$ cat src/rtl/sp_ram_gen.sv
// Parametrised single-port synchronous RAM with a built-in clear sequencer.
// Optional per-word parity is enabled by defining SP_RAM_PARITY_EN.
module sp_ram_gen #(
  parameter int DATA_W = 4,
  parameter int ADDR_W = 8,
  parameter int READ_MODE = 0,
  parameter int WRITE_MODE = 0,
  parameter logic [DATA_W-1:0] CLEAR_VAL = '0
) (
  input  logic              clk,
  input  logic              reset_n,
  input  logic              ce,
  input  logic              oce,
  input  logic              wre,
  input  logic [ADDR_W-1:0] ad,
  input  logic [DATA_W-1:0] din,
  input  logic              clr_req,
  input  logic              perr_inj,
  output logic [DATA_W-1:0] dout,
  output logic              busy,
  output logic              perr
);

`ifdef SP_RAM_PARITY_EN
  localparam int MEM_W = DATA_W + 1;
`else
  localparam int MEM_W = DATA_W;
`endif
  localparam int DEPTH = 1 << ADDR_W;

  typedef enum logic {ST_CLEAR, ST_RUN} state_t;

  state_t            state_q;
  logic [ADDR_W:0]   cnt_q;
  logic [ADDR_W:0]   cnt_d;
  logic              busy_q;
  logic [MEM_W-1:0]  mem_q [DEPTH];
  logic [MEM_W-1:0]  run_word;
  logic [MEM_W-1:0]  clr_word;
  logic [MEM_W-1:0]  rd_word;
  logic [MEM_W-1:0]  s1_word_d;
  logic              s1_load_d;
  logic              s1_perr_d;
  logic [DATA_W-1:0] s1_data_q;
  logic              s1_perr_q;
  logic              mem_we;
  logic [ADDR_W-1:0] mem_ad;
  logic [MEM_W-1:0]  mem_wd;
  logic              unused_oce;

  assign unused_oce = oce;

`ifdef SP_RAM_PARITY_EN
  assign run_word = {(^din) ^ perr_inj, din};
  assign clr_word = {^CLEAR_VAL, CLEAR_VAL};
`else
  logic unused_perr_inj;
  assign unused_perr_inj = perr_inj;
  assign run_word = din;
  assign clr_word = CLEAR_VAL;
`endif

  assign cnt_d = cnt_q + 1'b1;
  assign busy  = busy_q;

  // Clear sequencer; the counter MSB flags that the last address was written.
  always_ff @(posedge clk or negedge reset_n) begin
    if (!reset_n) begin
      state_q <= ST_CLEAR;
      cnt_q   <= '0;
      busy_q  <= 1'b1;
    end else begin
      case (state_q)
        ST_CLEAR: begin
          if (clr_req) begin
            cnt_q <= '0;
          end else begin
            cnt_q <= cnt_d;
            if (cnt_d[ADDR_W]) begin
              state_q <= ST_RUN;
              busy_q  <= 1'b0;
            end
          end
        end
        default: begin
          if (clr_req) begin
            state_q <= ST_CLEAR;
            cnt_q   <= '0;
            busy_q  <= 1'b1;
          end
        end
      endcase
    end
  end

  assign mem_we = busy_q ? 1'b1 : (ce & wre);
  assign mem_ad = busy_q ? cnt_q[ADDR_W-1:0] : ad;
  assign mem_wd = busy_q ? clr_word : run_word;

  always_ff @(posedge clk) begin
    if (mem_we) mem_q[mem_ad] <= mem_wd;
  end

  assign rd_word = mem_q[ad];

  // Reads and the WRITE_MODE dout effect share the same first output stage.
  always_comb begin
    s1_load_d = 1'b0;
    s1_word_d = rd_word;
    if (!busy_q && ce) begin
      if (!wre) begin
        s1_load_d = 1'b1;
      end else if (WRITE_MODE == 1) begin
        s1_load_d = 1'b1;
        s1_word_d = run_word;
      end else if (WRITE_MODE == 2) begin
        s1_load_d = 1'b1;
      end
    end
  end

`ifdef SP_RAM_PARITY_EN
  assign s1_perr_d = ^s1_word_d;
`else
  assign s1_perr_d = 1'b0;
`endif

  // Stage 1: registered array read
  always_ff @(posedge clk or negedge reset_n) begin
    if (!reset_n) begin
      s1_data_q <= '0;
      s1_perr_q <= 1'b0;
    end else if (s1_load_d) begin
      s1_data_q <= s1_word_d[DATA_W-1:0];
      s1_perr_q <= s1_perr_d;
    end
  end

  generate
    if (READ_MODE == 1) begin : g_pipe
      logic [DATA_W-1:0] out_data_q;
      logic              out_perr_q;
      // Stage 2: output register, frozen while the clear sequencer runs
      always_ff @(posedge clk or negedge reset_n) begin
        if (!reset_n) begin
          out_data_q <= '0;
          out_perr_q <= 1'b0;
        end else if (oce && !busy_q) begin
          out_data_q <= s1_data_q;
          out_perr_q <= s1_perr_q;
        end
      end
      assign dout = out_data_q;
      assign perr = out_perr_q;
    end else begin : g_byp
      assign dout = s1_data_q;
      assign perr = s1_perr_q;
    end
  endgenerate

endmodule

$ cat config.mk
export PLATFORM = ihp-sg13g2
export DESIGN_NAME = sp_ram_gen
export DESIGN_NICKNAME = d
export VERILOG_FILES = /design/src/rtl/sp_ram_gen.sv
export SDC_FILE = /design/constraint.sdc
export NUM_CORES = 1
export LEC_CHECK = 0
export BUFFER_PORTS_ARGS = -buffer_cell sg13g2_buf_2
export CAP_MARGIN = 40
export CORE_ASPECT_RATIO = 0.75
export CORE_MARGIN = 24
export CORE_UTILIZATION = 30
export CTS_CLUSTER_DIAMETER = 120
export DETAILED_ROUTE_END_ITERATION = 8
export PLACE_DENSITY = 0.43
export SLEW_MARGIN = 20
export SYNTH_ARGS = -nofsm -noshare
export SYNTH_HDL_FRONTEND = slang
export SYNTH_SLANG_ARGS = --single-unit
$ cat constraint.sdc
create_clock -name clk -period 2.05 [get_ports clk]
set_clock_uncertainty 0.2 [all_clocks]
set_input_delay 0.41 -clock clk [delete_from_list [all_inputs] [get_ports clk]]
set_output_delay 0.41 -clock clk [all_outputs]
set_load 0.01 [all_outputs]
==> results of run 1 <==
==> kinds of logic after synthesis <==
kind of cell	count (synthesis)	share of synthesized area [%]
other cells	2	0.0155
simple gates	515	5.52
flops	1039	54.4
buf+inv	409	6.89
mux	1336	31.6
xor+xnor	8	0.124
compound gates	127	1.43
==> what timing repair did <==
| action | 4_1_cts | 5_1_grt |
|---|---|---|
| resized for setup | 3 | 5 |
| hold endpoints to repair | 8 | 0 |
| setup endpoints to repair | 29 | 270 |
| pin swaps | 1 | 4 |
| setup buffers | 0 | 2 |
| hold buffers | 2 | 0 |
==> routing by layer <==
metal	up-vias	global-route usage [%]	wire length, um
Metal4	2	0	1220
Metal2	13800	15.6	101000
Metal5	-	0	21
Metal3	127	14.8	116000
Metal1	15700	-	-
==> final timing paths <==
kind / slack (ps) / cells after the start / endpoint
worst max-delay path: -20 / 12 / dout[0]
worst min-delay path: 110 / 1 / mem_q[231][1]
min in group asynchronous: 460 / 2 / cnt_q[6]
worst min register to register: 110 / 1 / mem_q[231][1]
max in group asynchronous: 900 / 3 / dout[3]
worst max register to register: 170 / 8 / mem_q[235][2]
==> area by class of cell <==
class,count,area share (%)
Timing Repair Buffer,754,9.41
Tie cell,1025,6.55
Multi-Input combinational cell,1986,31.9
Sequential cell,1039,44.8
Antenna cell,1,0.00479
Clock inverter,1,0.00479
Inverter,19,0.131
Clock buffer,181,7.23
==> registers in the layout, indices dropped and copies added (netlist names) <==
register	count
state_q	1
dout	4
mem_q	1024
cnt_q	9
busy	1
==> where the power goes <==
group          internal (uW)  switching [uW]  total (uW)
logic                   2180            2010        4190
registers              29000             392       29400
clock network          12900            6730       19600
total                  44000            9130       53200
==> placed cells by master (no fill, tap or decap), drive strengths merged <==
master and n:
or4 2, or2 8, nor2 83, nor3 21, nand3 16, o21ai 37, tielo 1, a22oi 45
tiehi 1024, antennanp 1, a21o 4, mux2 1068, nand2b 42, nand4 12, mux4 268, nor2b 67
and4 1, nor4 6, dlygate4sd3 2, dfrbpq 1039, and2 29, inv 20, nand2 222, xor2 1
and3 4, xnor2 7, a21oi 24, nand3b 2, a221oi 17, buf 933
==> metrics by stage <==
stage,setup slack (ps),hold slack [ps],power (uW)
floorplan,187,87.1,32100
global placement,-527,108,33800
detailed placement,-557,109,33800
CTS,1.68,30.1,53400
global route,-4.98,61.0,54600
finish,-21.4,113,53200
==> flow_metrics.env, run 1 <==
export IMPL_ant_nets=0
export IMPL_drv_fanout=1
export IMPL_nNetsFinal=5023
export IMPL_clock_fmax_ghz=0.483
export IMPL_hold_violations=0
export IMPL_ys_seq_area_share_pct=54.4
export IMPL_cts_sinks=1039
export IMPL_syn2layout_area_growth_pct=21.4
export IMPL_crit_fanout=8
export IMPL_synth_seq_cells=1039
export IMPL_synth_area_um2=93600
export IMPL_synth_area_leaders="dfrbpq_1 54%, mux2_1 21%, mux4_1 11%"
export IMPL_ys_flop_type="dfrbpq_1"
export IMPL_syn_avg_cell_area_um2=27.2
export IMPL_drtIter0Drc=977
export IMPL_startpoint="ad[0]"
export IMPL_slew_viol_final=0
export IMPL_dpl_cell_area_um2=105000
export IMPL_post_drt_wl_per_cell_um=43.7
export IMPL_first_pass_iters=4
export IMPL_gp_congestion=0.457
export IMPL_rows=127
export IMPL_critPathKind="input port to flip-flop"
export IMPL_critPathMaxStageDelay_ps=310
export IMPL_core_um2=309000
export IMPL_worst_setup_path_end_kind="flip-flop"
export IMPL_synth_top_cells_by_count="1068 x mux2_1, 1039 x dfrbpq_1, 268 x mux4_1, 179 x nand2_2, 124 x buf_1"
export IMPL_vias=29600
export IMPL_critPathTopFamily="simple AND/OR/NAND/NOR gates"
export IMPL_cts_made_buffers=179
export IMPL_cts_tree="built"
export IMPL_synthMostInstantiatedCell="mux2_1"
export IMPL_critical_path_startpoint_type="input port"
export IMPL_htreeDepth=5
export IMPL_die_w_um=693
export IMPL_placedCellCount=4819
export IMPL_fillerInstances=18600
export IMPL_cp_cell_sequence="buf_2, buf_4, buf_8, buf_2, mux4_1, mux2_1, a22oi_1, nand4_1, nand4_1, buf_4, a221oi_1, or4_1"
export IMPL_overflow=0
export IMPL_setup_violations_final=1
export IMPL_synth_top_cell_by_area="dfrbpq_1"
export IMPL_dieHeight_um=532
export IMPL_yosysTopAreaCellShare_pct=54.4
export IMPL_yosys_warnings=1
export IMPL_dieArea_um2=368000
export IMPL_powerDensity_nw_per_um2=468
export IMPL_max_cap_violations=0
export IMPL_grt_max_degree=17
export IMPL_cp_slowest_cell="nand4_1"
export IMPL_track_usage_pct=7.61
export IMPL_initial_core_util_pct=30.2
export IMPL_relSlewSlack_pct=84.3
export IMPL_final_seq_area_um2=50900
export IMPL_io_buffers=21
export IMPL_vias_per_cell=5.91
export IMPL_synth_cell_types=41
export IMPL_drive_gt1_share_pct=19.0
export IMPL_insertion_delay_ps=440
export IMPL_n_tap_cell=0
export IMPL_critPathBufInv=5
export IMPL_setup_total_negative_slack_ps=-21.4
export IMPL_leakage_uw=13.1
export IMPL_r2r_start="busy"
export IMPL_multiInputGateArea_um2=36200
export IMPL_routed_wl_mm=219
export IMPL_violations="fanout limit, setup timing"
export IMPL_finalInstanceArea_um2=114000
export IMPL_outcome="finished, violations left"
export IMPL_min_delay_start="mem_q[231][1]"
export IMPL_fin_cells=5006
export IMPL_drc=0
export IMPL_arrival_ps=2180
export IMPL_first_global_vias=33900
export IMPL_worst_slack_ps=-21.4
export IMPL_antenna_found_initial=5
export IMPL_cp_required_ps=2160
export IMPL_clk_path_buf_depth=4
export IMPL_max_vdd_ir_drop_uv=15800
export IMPL_io_pins=25
export IMPL_min_period_over_period_pct=101
export IMPL_worst_pin_slew_ps=393
export IMPL_final_core_util_pct=36.7
export IMPL_synthCells=3436
export IMPL_period_minus_slack_ps=2070
export IMPL_min_path_type="flip-flop to flip-flop"
export IMPL_clockRootBuffer="buf_16"
export IMPL_grt_pass1_wl_mm=305
export IMPL_dpl_hpwl_mm=169
export IMPL_cts_reportedPaths_clkPinSlew_ps=30
(Power assumes the default switching activity.)
==> run 2: changes to the inputs <==
Settings changed: TNS_END_PERCENT set to 10.
==> flow_metrics.env, run 2 (synthesis gave the netlist of run 1 again) <==
export IMPL_violations="fanout limit"
export IMPL_dpl_cell_area_um2=105000
export IMPL_hold_ws_ps=113
export IMPL_io_buffers=21
export IMPL_relSlewSlack_pct=84.3
export IMPL_drive_gt1_share_pct=19.0
export IMPL_clk_path_buf_depth=4
export IMPL_clkPwrFrac_pct=36.9
export IMPL_core_um2=309000
export IMPL_critical_path_startpoint_type="input port"
export IMPL_track_usage_pct=7.61
export IMPL_critPathBufInv=5
export IMPL_htreeDepth=5
export IMPL_cp_slowest_cell="nand4_1"
export IMPL_arrival_ps=2150
export IMPL_powerDensity_nw_per_um2=468
export IMPL_max_cap_violations=0
export IMPL_grtUsagemetal2_pct=15.6
export IMPL_antenna_found_initial=5
export IMPL_dpl_hpwl_mm=169
export IMPL_cp_required_ps=2160
export IMPL_dieArea_um2=368000
export IMPL_cts_made_buffers=179
export IMPL_clock_fmax_ghz=0.489
export IMPL_cp_cell_sequence="buf_2, buf_4, buf_8, buf_2, mux4_1, mux2_1, a22oi_1, nand4_1, nand4_1, buf_4, a221oi_1, or4_1"
export IMPL_globalRoute_busiestLayer="Metal2"
export IMPL_vias=29600
export IMPL_post_drt_wl_per_cell_um=43.7
export IMPL_first_pass_iters=4
export IMPL_p_seq_share_pct=55.2
export IMPL_cts_reportedPaths_clkPinSlew_ps=30
export IMPL_dieHeight_um=532
export IMPL_grt_pass1_wl_mm=305
export IMPL_leakage_uw=13.1
export IMPL_io_pins=25
export IMPL_critPathTopFamily="simple AND/OR/NAND/NOR gates"
export IMPL_insertion_delay_ps=440
export IMPL_p_int_uw=44000
export IMPL_first_global_vias=33900
export IMPL_vias_per_cell=5.91
export IMPL_worst_setup_path_end_kind="flip-flop"
export IMPL_drtIter0Drc=976
export IMPL_cts_sinks=1039
export IMPL_ant_nets=0
export IMPL_setup_violations_final=0
export IMPL_overflow=0
export IMPL_outcome="finished, violations left"
export IMPL_routed_wl_mm=219
export IMPL_hold_violations=0
export IMPL_p_comb_share_pct=7.9
export IMPL_placedCellCount=4819
export IMPL_pre_cts_ws_ps=-557
export IMPL_layout_commonest_cell="mux2_1"
export IMPL_cts_tree="built"
export IMPL_use_metal3_pct=14.8
export IMPL_min_path_type="flip-flop to flip-flop"
export IMPL_critPathKind="input port to flip-flop"
export IMPL_gp_congestion=0.457
export IMPL_initial_core_util_pct=30.2
export IMPL_grt_max_degree=17
export IMPL_period_minus_slack_ps=2050
export IMPL_top_register="mem_q"
export IMPL_worst_pin_slew_ps=393
export IMPL_final_core_util_pct=36.7
export IMPL_swShare_pct=17.2
export IMPL_grt_use_metal4_pct=0
export IMPL_crit_fanout=8
export IMPL_rows=127
export IMPL_final_cell_mix="1067 x mux2_1, 1038 x dfrbpq_1, 1024 x tiehi"
export IMPL_clockRootBuffer="buf_16"
export IMPL_drc=0
export IMPL_nNetsFinal=5023
export IMPL_critPathMaxStageDelay_ps=290
export IMPL_p_sw_uw=9130
export IMPL_worst_slack_ps=3.48
export IMPL_largest_register_ffs=1024
export IMPL_syn2layout_area_growth_pct=21.4
export IMPL_n_tap_cell=0
export IMPL_drv_fanout=1
export IMPL_fin_cells=5006
export IMPL_min_period_over_period_pct=99.8
export IMPL_die_w_um=693
export IMPL_max_vdd_ir_drop_uv=15800
export IMPL_finalInstanceArea_um2=114000
export IMPL_slew_viol_final=0
## run 2: layout make-up
type,count,area (um2)
clock buffer,181,8210
fill,18600,196000
tie,1025,7440
timing repair buffer,754,10700
antenna,1,5.44
sequential,1039,50900
inverter,19,149
multi-input combinational,1986,36200
clock inverter,1,5.44
## run 2: path summary, 6_finish.rpt
check / startpoint / to / slack [ps] / cells past startpoint
max: ad[0] / dout[0] / 3 / 12
min: mem_q[231][1] / mem_q[231][1] / 110 / 1
max reg2reg: busy / mem_q[235][2] / 170 / 8
min reg2reg: mem_q[231][1] / mem_q[231][1] / 110 / 1
max in group asynchronous: reset_n / dout[3] / 900 / 3
min in group asynchronous: reset_n / cnt_q[6] / 460 / 2
## run 2: what timing repair did
action / 4_1_cts / 5_1_grt
hold endpoints to repair: 8 / 0
endpoints found under the setup margin: 29 / 272
setup buffers: 0 / 2
gates resized for setup: 2 / 6
hold buffers: 2 / 0
pin swaps: 1 / 5
## run 2: power groups by stage
stage / Sequential [uW] / Combinational (uW) / Clock [uW]
after global routing: 29400 / 4560 / 20600
after CTS: 29400 / 4240 / 19800
final: 29400 / 4190 / 19600
after detailed placement: 29600 / 4220 / 0
after global placement: 29600 / 4220 / 0
after floorplan: 29400 / 2720 / 0
## run 2: worst register-to-register path: stages (launching register included)
cell and delay (ps):
dfrbpq_2 230, buf_2 150, buf_1 120, and2_1 100, a22oi_1 160, nor2_1 140, buf_8 120, nor2b_1 300
mux2_1 230
## run 2: per-stage QoR
step,total power [uW],TNS [ps]
final,53200,0
after global routing,54600,-4.98
after CTS,53400,-6.82
after detailed placement,33800,-272710
after global placement,33800,-269470
after floorplan,32100,0
## run 2: routing by layer
metal	up-vias	routed length (um)
Metal1	15700	-
Metal2	13800	101000
Metal3	125	116000
Metal4	2	1220
Metal5	-	21
